[src/rtl/recog_arbiter.sv]
`default_nettype none
// ============================================================================
// Module   : recog_arbiter
// Purpose  : Round-robin sequencer sharing one pattern-recognizer engine.
// Revision : 1.0
// ============================================================================
module recog_arbiter #(
    parameter int NREQ    = 4,
    parameter int W       = 6,
    parameter int TIMEOUT = 15
) (
    input  logic              clk,
    input  logic              rst,
    input  logic [NREQ-1:0]   req,
    input  logic [NREQ*W-1:0] word,
    output logic [NREQ-1:0]   gnt,
    output logic [NREQ-1:0]   rsp_valid,
    output logic              rsp_match,
    output logic              rsp_error,
    output logic              eng_start,
    output logic [W-1:0]      eng_word,
    input  logic              eng_done,
    input  logic              eng_match,
    output logic              busy
);

    localparam int c_PW = $clog2(NREQ);
    localparam int c_CW = $clog2(TIMEOUT + 1);
    localparam logic [c_PW-1:0] c_PTR_RST  = c_PW'(NREQ - 1);
    localparam logic [c_CW-1:0] c_CNT_LAST = c_CW'(TIMEOUT - 1);

    typedef enum logic [1:0] {
        S_IDLE  = 2'd0,
        S_ISSUE = 2'd1,
        S_WAIT  = 2'd2,
        S_RESP  = 2'd3
    } state_t;

    state_t            r_state,  w_state_nxt;
    logic [c_PW-1:0]   r_ptr,    w_ptr_nxt;
    logic [c_PW-1:0]   r_owner,  w_owner_nxt;
    logic [c_CW-1:0]   r_cnt,    w_cnt_nxt;
    logic [W-1:0]      r_word,   w_word_nxt;
    logic [NREQ-1:0]   r_gnt,    w_gnt_nxt;
    logic [NREQ-1:0]   r_rsp,    w_rsp_nxt;
    logic              r_match,  w_match_nxt;
    logic              r_error,  w_error_nxt;
    logic              r_start,  w_start_nxt;
    logic              r_busy,   w_busy_nxt;

    logic              w_any_lo, w_any_hi, w_any;
    logic [c_PW-1:0]   w_win_lo, w_win_hi, w_win;
    logic [NREQ-1:0]   w_win_oh, w_owner_oh;
    logic [W-1:0]      w_word_sel;

    // Requesters above ptr outrank those at or below it; lowest index wins
    // within each half, giving the upward scan from ptr+1 with wrap-around.
    always_comb begin
        w_any_lo = 1'b0;
        w_any_hi = 1'b0;
        w_win_lo = '0;
        w_win_hi = '0;
        for (int i = NREQ - 1; i >= 0; i--) begin
            if (req[i] && (c_PW'(i) <= r_ptr)) begin
                w_any_lo = 1'b1;
                w_win_lo = c_PW'(i);
            end
            if (req[i] && (c_PW'(i) > r_ptr)) begin
                w_any_hi = 1'b1;
                w_win_hi = c_PW'(i);
            end
        end
        w_any = w_any_lo | w_any_hi;
        w_win = w_any_hi ? w_win_hi : w_win_lo;
    end

    always_comb begin
        w_win_oh   = '0;
        w_owner_oh = '0;
        w_word_sel = '0;
        for (int i = 0; i < NREQ; i++) begin
            w_win_oh[i]   = (w_win == c_PW'(i));
            w_owner_oh[i] = (r_owner == c_PW'(i));
            if (w_win == c_PW'(i)) begin
                w_word_sel = word[i*W +: W];
            end
        end
    end

    always_comb begin
        w_state_nxt = r_state;
        w_ptr_nxt   = r_ptr;
        w_owner_nxt = r_owner;
        w_cnt_nxt   = r_cnt;
        w_word_nxt  = r_word;
        w_match_nxt = r_match;
        w_error_nxt = r_error;
        w_gnt_nxt   = '0;
        w_rsp_nxt   = '0;
        w_start_nxt = 1'b0;
        case (r_state)
            S_IDLE: begin
                if (w_any) begin
                    w_state_nxt = S_ISSUE;
                    w_owner_nxt = w_win;
                    w_word_nxt  = w_word_sel;
                    w_gnt_nxt   = w_win_oh;
                    w_start_nxt = 1'b1;
                end
            end
            S_ISSUE: begin
                w_state_nxt = S_WAIT;
                w_cnt_nxt   = '0;
            end
            S_WAIT: begin
                // A verdict arriving on the last allowed cycle beats the timeout.
                if (eng_done) begin
                    w_state_nxt = S_RESP;
                    w_match_nxt = eng_match;
                    w_error_nxt = 1'b0;
                    w_rsp_nxt   = w_owner_oh;
                end else if (r_cnt == c_CNT_LAST) begin
                    w_state_nxt = S_RESP;
                    w_match_nxt = 1'b0;
                    w_error_nxt = 1'b1;
                    w_rsp_nxt   = w_owner_oh;
                end else begin
                    w_cnt_nxt = r_cnt + 1'b1;
                end
            end
            S_RESP: begin
                w_state_nxt = S_IDLE;
                w_ptr_nxt   = r_owner;
            end
            default: begin
                w_state_nxt = S_IDLE;
            end
        endcase
        w_busy_nxt = (w_state_nxt != S_IDLE);
    end

    always_ff @(posedge clk or posedge rst) begin
        if (rst) begin
            r_state <= S_IDLE;
            r_ptr   <= c_PTR_RST;
            r_owner <= '0;
            r_cnt   <= '0;
            r_word  <= '0;
            r_gnt   <= '0;
            r_rsp   <= '0;
            r_match <= 1'b0;
            r_error <= 1'b0;
            r_start <= 1'b0;
            r_busy  <= 1'b0;
        end else begin
            r_state <= w_state_nxt;
            r_ptr   <= w_ptr_nxt;
            r_owner <= w_owner_nxt;
            r_cnt   <= w_cnt_nxt;
            r_word  <= w_word_nxt;
            r_gnt   <= w_gnt_nxt;
            r_rsp   <= w_rsp_nxt;
            r_match <= w_match_nxt;
            r_error <= w_error_nxt;
            r_start <= w_start_nxt;
            r_busy  <= w_busy_nxt;
        end
    end

    assign gnt       = r_gnt;
    assign rsp_valid = r_rsp;
    assign rsp_match = r_match;
    assign rsp_error = r_error;
    assign eng_start = r_start;
    assign eng_word  = r_word;
    assign busy      = r_busy;

endmodule
`default_nettype wire

[config.mk]
export PLATFORM = ihp-sg13g2
export DESIGN_NAME = recog_arbiter
export DESIGN_NICKNAME = d
export VERILOG_FILES = /design/src/rtl/recog_arbiter.sv
export SDC_FILE = /design/constraint.sdc
export NUM_CORES = 1
export LEC_CHECK = 0
export BUFFER_PORTS_ARGS = -buffer_cell sg13g2_buf_4
export CORE_UTILIZATION = 30
export CTS_CLUSTER_SIZE = 8
export DETAILED_ROUTE_END_ITERATION = 16
export GPL_TIMING_DRIVEN = 1
export PLACE_DENSITY = 0.62
export SETUP_SLACK_MARGIN = 0.4
export SYNTH_ARGS = -nofsm -noshare
export SYNTH_HDL_FRONTEND = slang
export SYNTH_SLANG_ARGS = --single-unit
[constraint.sdc]
create_clock -name clk -period 1.1 [get_ports clk]
set_input_delay 0.11 -clock clk [delete_from_list [all_inputs] [get_ports clk]]
set_output_delay 0.11 -clock clk [all_outputs]
set_load 0.01 [all_outputs]
Yosys cells after proc, flatten, opt, wreduce, memory -nomap -nowiden --
Index checks and enable logic that the tools add are counted.
Storage, ports and cells: word-level logic and storage cells 83, bits in registers 28, output and inout bits 18, input bits 32
Cells by class: bitwise operators 1, reduce and logical (&&, ||, !) cells 15, mux-type cells 37, add/sub/neg operators 1, $lt $le $gt $ge 6, eq/ne operators 12
Operator list (count):
- $mux W4 | 7
- $mux W6 | 4
- $mux W2 | 11
- $mux W1 | 13
- $eq A2 B2 Y1 const B | 6
- $pmux W2 S4 | 1
- $pmux W4 S2 | 1
- $eq A2 B1 Y1 const B | 3
- $logic_and A1 B1 Y1 | 6
- $logic_not A2 Y1 | 3
- $reduce_bool A2 Y1 | 3
- $add A4 B1 Y4 const B | 1
- $eq A4 B4 Y1 const B | 1
- $gt A2 B2 Y1 const A | 2
- $le A2 B2 Y1 const A | 2
- $ne A2 B2 Y1 const B | 2
- $reduce_and A2 Y1 | 2
- $reduce_and A3 Y1 | 1
- $gt A1 B2 Y1 const A | 1
- $le A1 B2 Y1 const A | 1
- $or A1 B1 Y1 | 1

Logic depth before layout (Yosys ltp) --
Gate-level depths: netlist of run 1.
depth in word-level cells 12, mapped depth 7, depth with buffers taken out 5

Worst setup path after synthesis of run 1 --
Ideal clock, no wire load.
path type reg2reg, start point register r_ptr[0], end point register r_word[0], in the netlist eng_word[0], arrival 0.806 ns, data required time 0.971 ns, library setup time 0.129 ns, clock period less this slack 0.935 ns, stages on the path, launching flop included 7, path buffers 1, setup slack 0.165 ns, path through dfrbpq_1 buf_16 inv_8 a21o_1 o21ai_1 a22oi_1 a22oi_1
On the way: longest elaborated chain between the ends 12, elaborated cells between the ends (all ways) 37, classes of those cells order compare (6); eq/ne (3); mux (19); bitwise (1); reduce/logical (8)
RTL lines:
- start, declared | line 40 | logic [c_PW-1:0] r_ptr, w_ptr_nxt;
- start signal, assigned | line 145 | r_ptr <= c_PTR_RST;
- start signal, assigned | line 157 | r_ptr <= w_ptr_nxt;
- $le A2 B2 Y1 | line 64 | if (req[i] && (c_PW'(i) <= r_ptr)) begin
- $logic_and A1 B1 Y1 | line 64
- $mux W2 (4 in series) | line 64
- $mux W2 | line 74 | w_win = w_any_hi ? w_win_hi : w_win_lo;
- $logic_not A2 Y1 | line 84 | if (w_win == c_PW'(i)) begin
- $mux W6 (4 in series) | line 84
- end signal, assigned | line 160 | r_word <= w_word_nxt;
- end, declared | line 43 | logic [W-1:0] r_word, w_word_nxt;
Parallel ways exist; a longest one is shown, timed or not. A chain may end at the register's enable or synchronous reset.

Worst setup path after layout of run 1 --
start point register r_ptr[1], end point register r_word[1], in the netlist eng_word[1]
The elaborated chain is that of the path after synthesis.

==> qor.txt, run 1 <==
Leak = 310 nW
Final net count = 298
Peak fanout along the critical path = 6
Cell area after synthesis = 2710 sq um
Slew headroom = 91.1%
Power Density = 1100 nW/um^2
Fill count = 530
Post-synth cell types = 23
Global route overflow = 0
CP Data Arrival Time = 990 ps
Register area share after synthesis = 50.7%
Synth top area share = 50.7%
Overall routing resource usage = 5.23%
Iter 0 DRT Violations = 62
RSZ-0062 raised after global routing = true
Syn Inst Count = 163
Count leader, synth = dfrbpq_1
Max cap viols = 0
CTS Buf Count = 5
Top post-synthesis cells by area = dfrbpq_1, a22oi_1, o21ai_1, a221oi_1, nand2_1
Antenna Diode Count = 0
Initial antenna violation count = 0
Final Setup Violations = 0
Critical path endpoint category = flip-flop
Top cells by count, synth = dfrbpq_1, o21ai_1, a22oi_1, inv_1, nand2_1
Total number of vias = 1469
Die area = 16900 sq um
Hold crit path type = input port to flip-flop
Max-fanout violation count = 0
Level count of the clock H-tree = 2
First drt pass iteration count = 4
Startpoint types = flip-flop
Starting Density = 31.6%
Wl on Metal2 = 3750 um
Worst-skew pair later-pin latency = 200 ps
Core Box Area = 8580 sq um
Gpl congestion = 0.474
Largest net degree at the start of global routing = 9
Placement Rows = 24
Area grow syn2layout = 49.1%
Share of layout cells above drive strength 1 = 40.8%
Metal4 WL = 139 um
Fmax = 1080 MHz
Largest area contributor in the netlist = dfrbpq_1
Final period utilization = 83.9%
DRC = 0
Max Slew Vio Count = 0
Min cycle time layout = 923 ps
Register area = 1390 sq um
Status = finished, final reports clean
Synth warn = 1
Worst-path clk slew = 50 ps
Worst VDD drop = 9700 uV
Ys flop type = dfrbpq_1
DP HPWL = 4400 um
Final Util = 47.1%
Die H = 130 um
Ports = 50
First-pass GRT wire length = 10000 um
Syn Nets = 195
Wire length on Metal3 = 2430 um
WP data required = 1170 ps
Antenna-violating nets left = 0
CTS Root Buffer Type = buf_4
CTS tree = built
Setup TNS = 0 ps
Area of the multi-input gates = 1160 sq um
Seq cells post-synth = 28
Vias in the first global route = 1541
Worst slew pin tran = 222 ps
Port Buffer Count = 49
Total Wirelength = 6320 um
Well tap count = 0
Routed len/inst = 23.7 um
DR vias/cell = 5.50
Syn avg cell area = 16.6 sq um
Fin. Hold Viols = 0
CTS sink count = 28
Clock Skew = 5.35 ps
CP Class = flip-flop to flip-flop
Die X = 130 um
Clk buf depth = 2
-- final cells by class --
class                           instances  share of cell area [%]
Clock buffer                            8                    2.34
Inverter                               16                    2.74
Multi-Input combinational cell        111                    28.8
Sequential cell                        28                    34.3
Timing Repair Buffer                  104                    31.8
-- layer usage --
layer   up-vias  GRT usage [%]  share of wire (%)
Metal2      648           15.3                 59
Metal4        0              0                2.2
Metal1      800              -                  -
Metal3       21           6.77                 38
Metal5        -              0                  0
-- layout by cell type (no fill, tap or decap) --
cell	count
nand2b_2	1
nand4_1	1
dfrbpq_2	8
nor3_1	4
nand2b_1	4
nor2b_2	2
o21ai_1	17
dfrbpq_1	20
buf_1	37
nand2_1	8
inv_8	1
nor2_1	4
nor2_2	3
nand3_1	5
a22oi_1	15
or2_2	1
buf_8	9
nor2b_1	1
or2_1	1
inv_1	11
buf_2	11
a221oi_1	7
inv_4	1
and2_1	11
nand2_2	6
xor2_1	1
a21oi_2	2
a21o_1	3
buf_4	55
a21oi_1	6
and3_1	2
inv_2	3
nor3_2	6
-- through the flow --
stage	hold WS [ps]	total power, mW	std cells	instance area (sq um)	worst slack [ps]
floorplan	189	3.10	163	2790	208
global placement	282	3.40	219	3400	118
detailed placement	283	3.40	219	3400	79.6
CTS	84.4	4.31	260	3930	195
global route	81.8	4.69	267	4040	117
finish	86.0	4.44	267	4040	177
-- worst max-delay path: stages, from the launching register on --
cell and delay (ps):
dfrbpq_2 220, buf_1 90, nor3_1 100, a21oi_1 60, o21ai_1 70, buf_2 130
a22oi_1 60, a22oi_1 70
-- power breakdown --
part           internal [mW]  total, mW  switching, mW
combinational           1.07       1.94          0.867
sequential              1.92       2.09          0.170
clock                  0.199      0.416          0.217
total                   3.18       4.44           1.25
-- kinds of logic after synthesis --
kind of cell | share of synthesized area, %
AOI/OAI and AO/OA | 19.6
buffers and inverters | 10.2
and+or+nand+nor | 19.0
xor gates and xnor gates | 0.536
DFF | 50.7
-- flip-flops by register name, summed over array words and instances (netlist names) --
| register | count |
|---|---|
| busy | 1 |
| eng_start | 1 |
| eng_word | 6 |
| gnt | 4 |
| r_cnt | 4 |
| r_owner | 2 |
| r_ptr | 2 |
| r_state | 2 |
| rsp_error | 1 |
| rsp_match | 1 |
| rsp_valid | 4 |
-- worst paths after layout --
kind | from | endpoint | slack, ps | depth (start not counted)
hold / removal | eng_match | rsp_match | 90 | 3
hold reg to reg | rsp_match | rsp_match | 290 | 2
min in group asynchronous | rst | r_state[0] | 170 | 2
max in group asynchronous | rst | eng_word[0] | 630 | 3
setup / recovery | r_ptr[1] | eng_word[1] | 180 | 7
setup reg to reg | r_ptr[1] | eng_word[1] | 180 | 7
-- timing repair --
| action | in CTS | in global routing |
|---|---|---|
| hold buffers | 0 | 0 |
| gates cloned | 0 | 0 |
| pin swaps | 24 | 8 |
| setup buffers | 33 | 7 |
| resized for setup | 34 | 10 |
| setup endpoints to repair | 28 | 27 |
(Power assumes the default switching activity.)
==> run 2, diff against run 1 <==
PLACE_DENSITY = 0.64   (was 0.62)
clock period = 0.8 ns   (was 1.1 ns; I/O delays follow)
==> run 2 against run 1 <==
Compared with the run above: the flow now finishes with violations (setup timing); via count grew 0.27%; first-iteration DRC count grew 4.8%; flip-flop and latch count is the same; critical endpoint is now eng_word[2].
==> qor.txt, run 2 (synthesis results as in run 1) <==
Status = complete, but fails checks
Failing checks = setup timing
Worst VDD drop = 10200 uV
Non-filler instance count after layout = 280
P_int = 4.58 mW
Area grow syn2layout = 57.2%
Switching Share = 27.3%
Largest stage delay, worst path = 250 ps
Die area = 16900 sq um
Antenna Diode Count = 0
Core Box Area = 8580 sq um
Reg power frac = 47.0%
Placed insts = 253
Initial antenna violation count = 0
Final period utilization = 121%
Slew headroom = 92.6%
Worst-path clk slew = 50 ps
Total Wirelength = 6130 um
Share of layout cells above drive strength 1 = 40.7%
Hold crit path type = input port to flip-flop
Die X = 130 um
Area after DPL = 3760 sq um
CTS Buf Count = 5
Die H = 130 um
Final worst slack = -172 ps
Starting Density = 31.6%
CP Data Arrival Time = 1050 ps
Power Density = 1480 nW/um^2
Metal4 WL = 76 um
Routed len/inst = 21.9 um
DR vias/cell = 5.26
CP Cell Sequence = nand2b_1 -> a21oi_1 -> or2_2 -> a221oi_1 -> a22oi_1
Post-CTS Hold Buffers = 0
Worst-skew pair later-pin latency = 200 ps
Pre-CTS setup slack = -206 ps
Clk buf depth = 2
Startpoint types = flip-flop
Max reg flops = 6
Ports = 50
DRC = 0
Fin. Hold Viols = 0
Vias in the first global route = 1547
RSZ-0062 raised after global routing = true
First-pass GRT wire length = 9640 um
Iter 0 DRT Violations = 65
Largest net degree at the start of global routing = 9
Crit path max-delay cell type = dfrbpq_2
Fmax = 1030 MHz
Level count of the clock H-tree = 2
First drt pass iteration count = 4
Clock Skew = 7.10 ps
DP HPWL = 4620 um
Hold slack = 64.4 ps
CTS tree = built
Commonest non-fill, non-tap cell in the layout = buf_1
Wire length on Metal3 = 2340 um
Global route overflow = 0
Final Setup Violations = 14
Wl on Metal2 = 3710 um
Placement Rows = 24
Sw Pwr = 1.72 mW
CP Class = flip-flop to flip-flop
Peak fanout along the critical path = 7
Max Slew Vio Count = 0
Worst slew pin tran = 186 ps
WP data required = 880 ps
CTS sink count = 28
Critical path endpoint category = flip-flop
Max cap viols = 0
CTS Root Buffer Type = buf_4
Well tap count = 0
Min cycle time layout = 972 ps
Leak = 307 nW
Finished Cell Area = 4260 sq um
Logic pwr share = 43.9%
Final Util = 49.6%
Most frequent cells in the layout = buf_1, buf_4, buf_8
Antenna-violating nets left = 0
Final net count = 311
Total number of vias = 1473
Overall routing resource usage = 5.03%
Clock share of power = 9.1%
Port Buffer Count = 49
Max-fanout violation count = 0
Gpl congestion = 0.477
==> run 2: changes by cell type in the layout (fill, tap and decap cells not counted), moves of 2 or more <==
cell,previous run,this run
buf_1,37,52
buf_8,9,24
nor3_2,6,3
nor3_1,4,7
dfrbpq_2,8,19
inv_4,1,3
inv_2,3,1
dfrbpq_1,20,9
buf_4,55,38
==> run 2: layout make-up <==
type,instances,area (sq um)
fillers,497,4320
repair buffers,117,1500
flip-flops and latches,28,1410
multi-input cells,111,1140
inverters,16,118
clock buffers,8,94.3
==> run 2: repair_timing <==
action | 4_1_cts | 5_1_grt
pin swaps | 9 | 7
endpoints found under the setup margin | 46 | 46
setup buffers | 18 | 1
resized for setup | 42 | 4
gates cloned | 0 | 0
==> run 2: worst paths after layout <==
| check | start | endpoint | slack [ps] | cells past startpoint |
|---|---|---|---|---|
| worst max-delay path | r_ptr[0] | eng_word[2] | -170 | 5 |
| worst min-delay path | eng_done | rsp_error | 60 | 2 |
| worst max register to register | r_ptr[0] | eng_word[2] | -170 | 5 |
| worst min register to register | r_owner[1] | rsp_valid[1] | 330 | 1 |
| max in group asynchronous | rst | rsp_valid[3] | 460 | 3 |
| min in group asynchronous | rst | gnt[3] | 90 | 2 |
==> run 2: per-layer routing <==
layer / vias to the layer above / part of all wire (%) / global-route usage, %
Metal5: - / 0 / 0
Metal3: 19 / 38 / 7.16
Metal1: 825 / - / -
Metal2: 629 / 61 / 13.8
Metal4: 0 / 1.2 / 0
==> run 2: worst max-delay path: cells and delay by family, from the launching register on <==
family	cells	cell delay [ps]
and+or+nand+nor	2	280
AOI/OAI and AO/OA	3	330
DFF	1	250
==> run 2: per-stage QoR <==
step	setup TNS (ps)	power [mW]
detailed placement	-1560	5.04
CTS	-1170	6.28
global route	-2460	6.67
finish	-1330	6.31
global placement	-1170	5.02
floorplan	-631	4.31
==> run 2: power groups by stage <==
stage / clock network (mW) / logic (mW) / registers [mW]
5_1_grt: 0.645 / 3.02 / 3.00
6_report: 0.571 / 2.77 / 2.97
3_3_place_gp: 0 / 2.13 / 2.88
3_5_place_dp: 0 / 2.15 / 2.89
4_1_cts: 0.590 / 2.73 / 2.95
2_1_floorplan: 0 / 1.43 / 2.88
==> run 3, diff against run 2 <==
ABC_AREA = 1   (was not set)
CAP_MARGIN = 20   (was not set)
==> run 3 against run 2 <==
Compared with the run above: the flow still finishes with violations (setup timing); flip-flop and latch count stayed put; first-iteration DRC count is 25% higher; hold slack worse by 6.8 ps; largest cell class unchanged; highest routed layer unchanged.
==> qor.txt, run 3 <==
Synth warn = 1
Hold slack = 57.6 ps
DR vias/cell = 5.05
Status = complete, but fails checks
Vias in the first global route = 1555
Worst-path clk slew = 50 ps
RSZ-0062 raised after global routing = true
Cell area after synthesis = 2670 sq um
Wire length on Metal3 = 2720 um
Syn Inst Count = 173
Setup TNS = -6100 ps
Largest area contributor in the netlist = dfrbpq_1
Largest net degree at the start of global routing = 9
Antenna Diode Count = 0
Area grow syn2layout = 71.3%
Ports = 50
Die X = 129 um
Placement Rows = 24
Seq cells post-synth = 28
First-pass GRT wire length = 9890 um
Well tap count = 0
Startpoint types = flip-flop
Slew headroom = 93.0%
First drt pass iteration count = 4
Worst VDD drop = 16600 uV
Synth top area share = 51.5%
CTS Root Buffer Type = buf_4
Post-CTS Hold Buffers = 0
CP top delay family = simple AND/OR/NAND/NOR gates
Worst slew pin tran = 176 ps
Top cells by count, synth = dfrbpq_1, nand3_1, inv_1, nor2b_1
Crit path max-delay cell type = dfrbpq_2
Antenna-violating nets left = 0
Level count of the clock H-tree = 2
Buf/Inv on CP = 3
Syn Nets = 205
Share of layout cells above drive strength 1 = 56.5%
Finished Cell Area = 4570 sq um
Core Box Area = 8490 sq um
Area after DPL = 3730 sq um
Peak fanout along the critical path = 7
Gpl congestion = 0.538
CP Data Arrival Time = 1330 ps
Die H = 129 um
Clock Skew = 6.06 ps
WP data required = 890 ps
DP HPWL = 4890 um
CTS sink count = 28
Largest stage delay, worst path = 210 ps
Port Buffer Count = 49
Register area share after synthesis = 51.5%
Hold crit path type = input port to flip-flop
Fmax = 806 MHz
Top post-synthesis cells by area = dfrbpq_1, nand3_1, nor2b_1, nand2_1, nor2_1
Max-fanout violation count = 0
Syn avg cell area = 15.4 sq um
Fin. Hold Viols = 0
Final worst slack = -440 ps
CTS Buf Count = 5
Max Slew Vio Count = 0
Metal4 WL = 54 um
Ys flop type = dfrbpq_1
Failing checks = setup timing
Post-synth cell types = 22
Commonest non-fill, non-tap cell in the layout = buf_1
CP Class = flip-flop to flip-flop
Count leader, synth = dfrbpq_1
Leak = 288 nW
Min cycle time layout = 1240 ps
Global route overflow = 0
Routed len/inst = 22.3 um
Max cap viols = 0
Initial antenna violation count = 0
Final Setup Violations = 21
DRC = 0
Wl on Metal2 = 3760 um
Non-filler instance count after layout = 294
Most frequent cells in the layout = buf_1, buf_4, buf_8
Power Density = 1690 nW/um^2
Placed insts = 262
CP Cell Sequence = nor2_2 -> buf_1 -> nand2_2 -> nand2b_2 -> nor2_2 -> and2_1 -> nor3_2 -> inv_4 -> buf_8 -> nor2_1 -> nor2b_2 -> nor2b_1
Total number of vias = 1484
Total Wirelength = 6540 um
Worst-skew pair later-pin latency = 190 ps
Final net count = 325
Max reg flops = 6
Overall routing resource usage = 5.35%
Critical path endpoint category = flip-flop
CP most frequent cell = nor2_2
Final Util = 53.8%
CTS tree = built
Starting Density = 31.4%
Die area = 16700 sq um
Clk buf depth = 2
Final period utilization = 155%
Iter 0 DRT Violations = 81
-- run 3: area by class of cell --
| type | instances | area [sq um] |
|---|---|---|
| sequential | 28 | 1410 |
| clock buffer | 8 | 94.3 |
| inverter | 19 | 134 |
| multi-input combinational | 123 | 1320 |
| timing repair buffer | 116 | 1610 |
| fill | 481 | 3920 |
-- run 3: routing by layer --
metal	vias to the layer above	global-route usage, %	part of all wire, %
Metal1	836	-	-
Metal2	636	13.6	58
Metal5	-	0	0
Metal3	12	8.40	42
Metal4	0	0	0.83
-- run 3: power breakdown --
group          switching (mW)  internal [mW]  total (mW)
registers               0.288           2.77        3.06
clock network           0.277          0.273       0.550
logic                    1.69           2.41        4.10
-- run 3: cell families after synthesis --
family          Yosys count  share of synthesized area [%]
compound gates           11                           3.95
buf+inv                  22                           6.13
flops                    28                           51.5
simple gates            112                           38.5
-- run 3: worst paths after layout --
check / cells after the start / end / from / slack, ps
setup / recovery: 12 / eng_word[4] / r_ptr[1] / -440
hold / removal: 3 / rsp_match / eng_match / 60
setup reg to reg: 12 / eng_word[4] / r_ptr[1] / -440
hold reg to reg: 1 / rsp_valid[2] / r_owner[0] / 310
max in group asynchronous: 3 / eng_start / rst / 450
min in group asynchronous: 2 / eng_word[0] / rst / 100
-- run 3: metrics by stage --
| step | setup slack, ps | total power, mW |
|---|---|---|
| 6_report | -440 | 7.71 |
| 5_1_grt | -534 | 8.16 |
| 4_1_cts | -398 | 7.24 |
| 3_5_place_dp | -413 | 5.67 |
| 3_3_place_gp | -362 | 5.63 |
| 2_1_floorplan | -308 | 4.44 |
-- run 3: tightest hold or removal path: cells and delay by family --
family	cells	cell delay [ps]
and+or+nand+nor	1	30
buffers and inverters	1	60
AOI/OAI and AO/OA	1	40
-- run 3: timing repair --
item	in CTS	in global routing
resized for setup	74	28
setup endpoints to repair	46	46
setup buffers	13	11
pin swaps	13	17
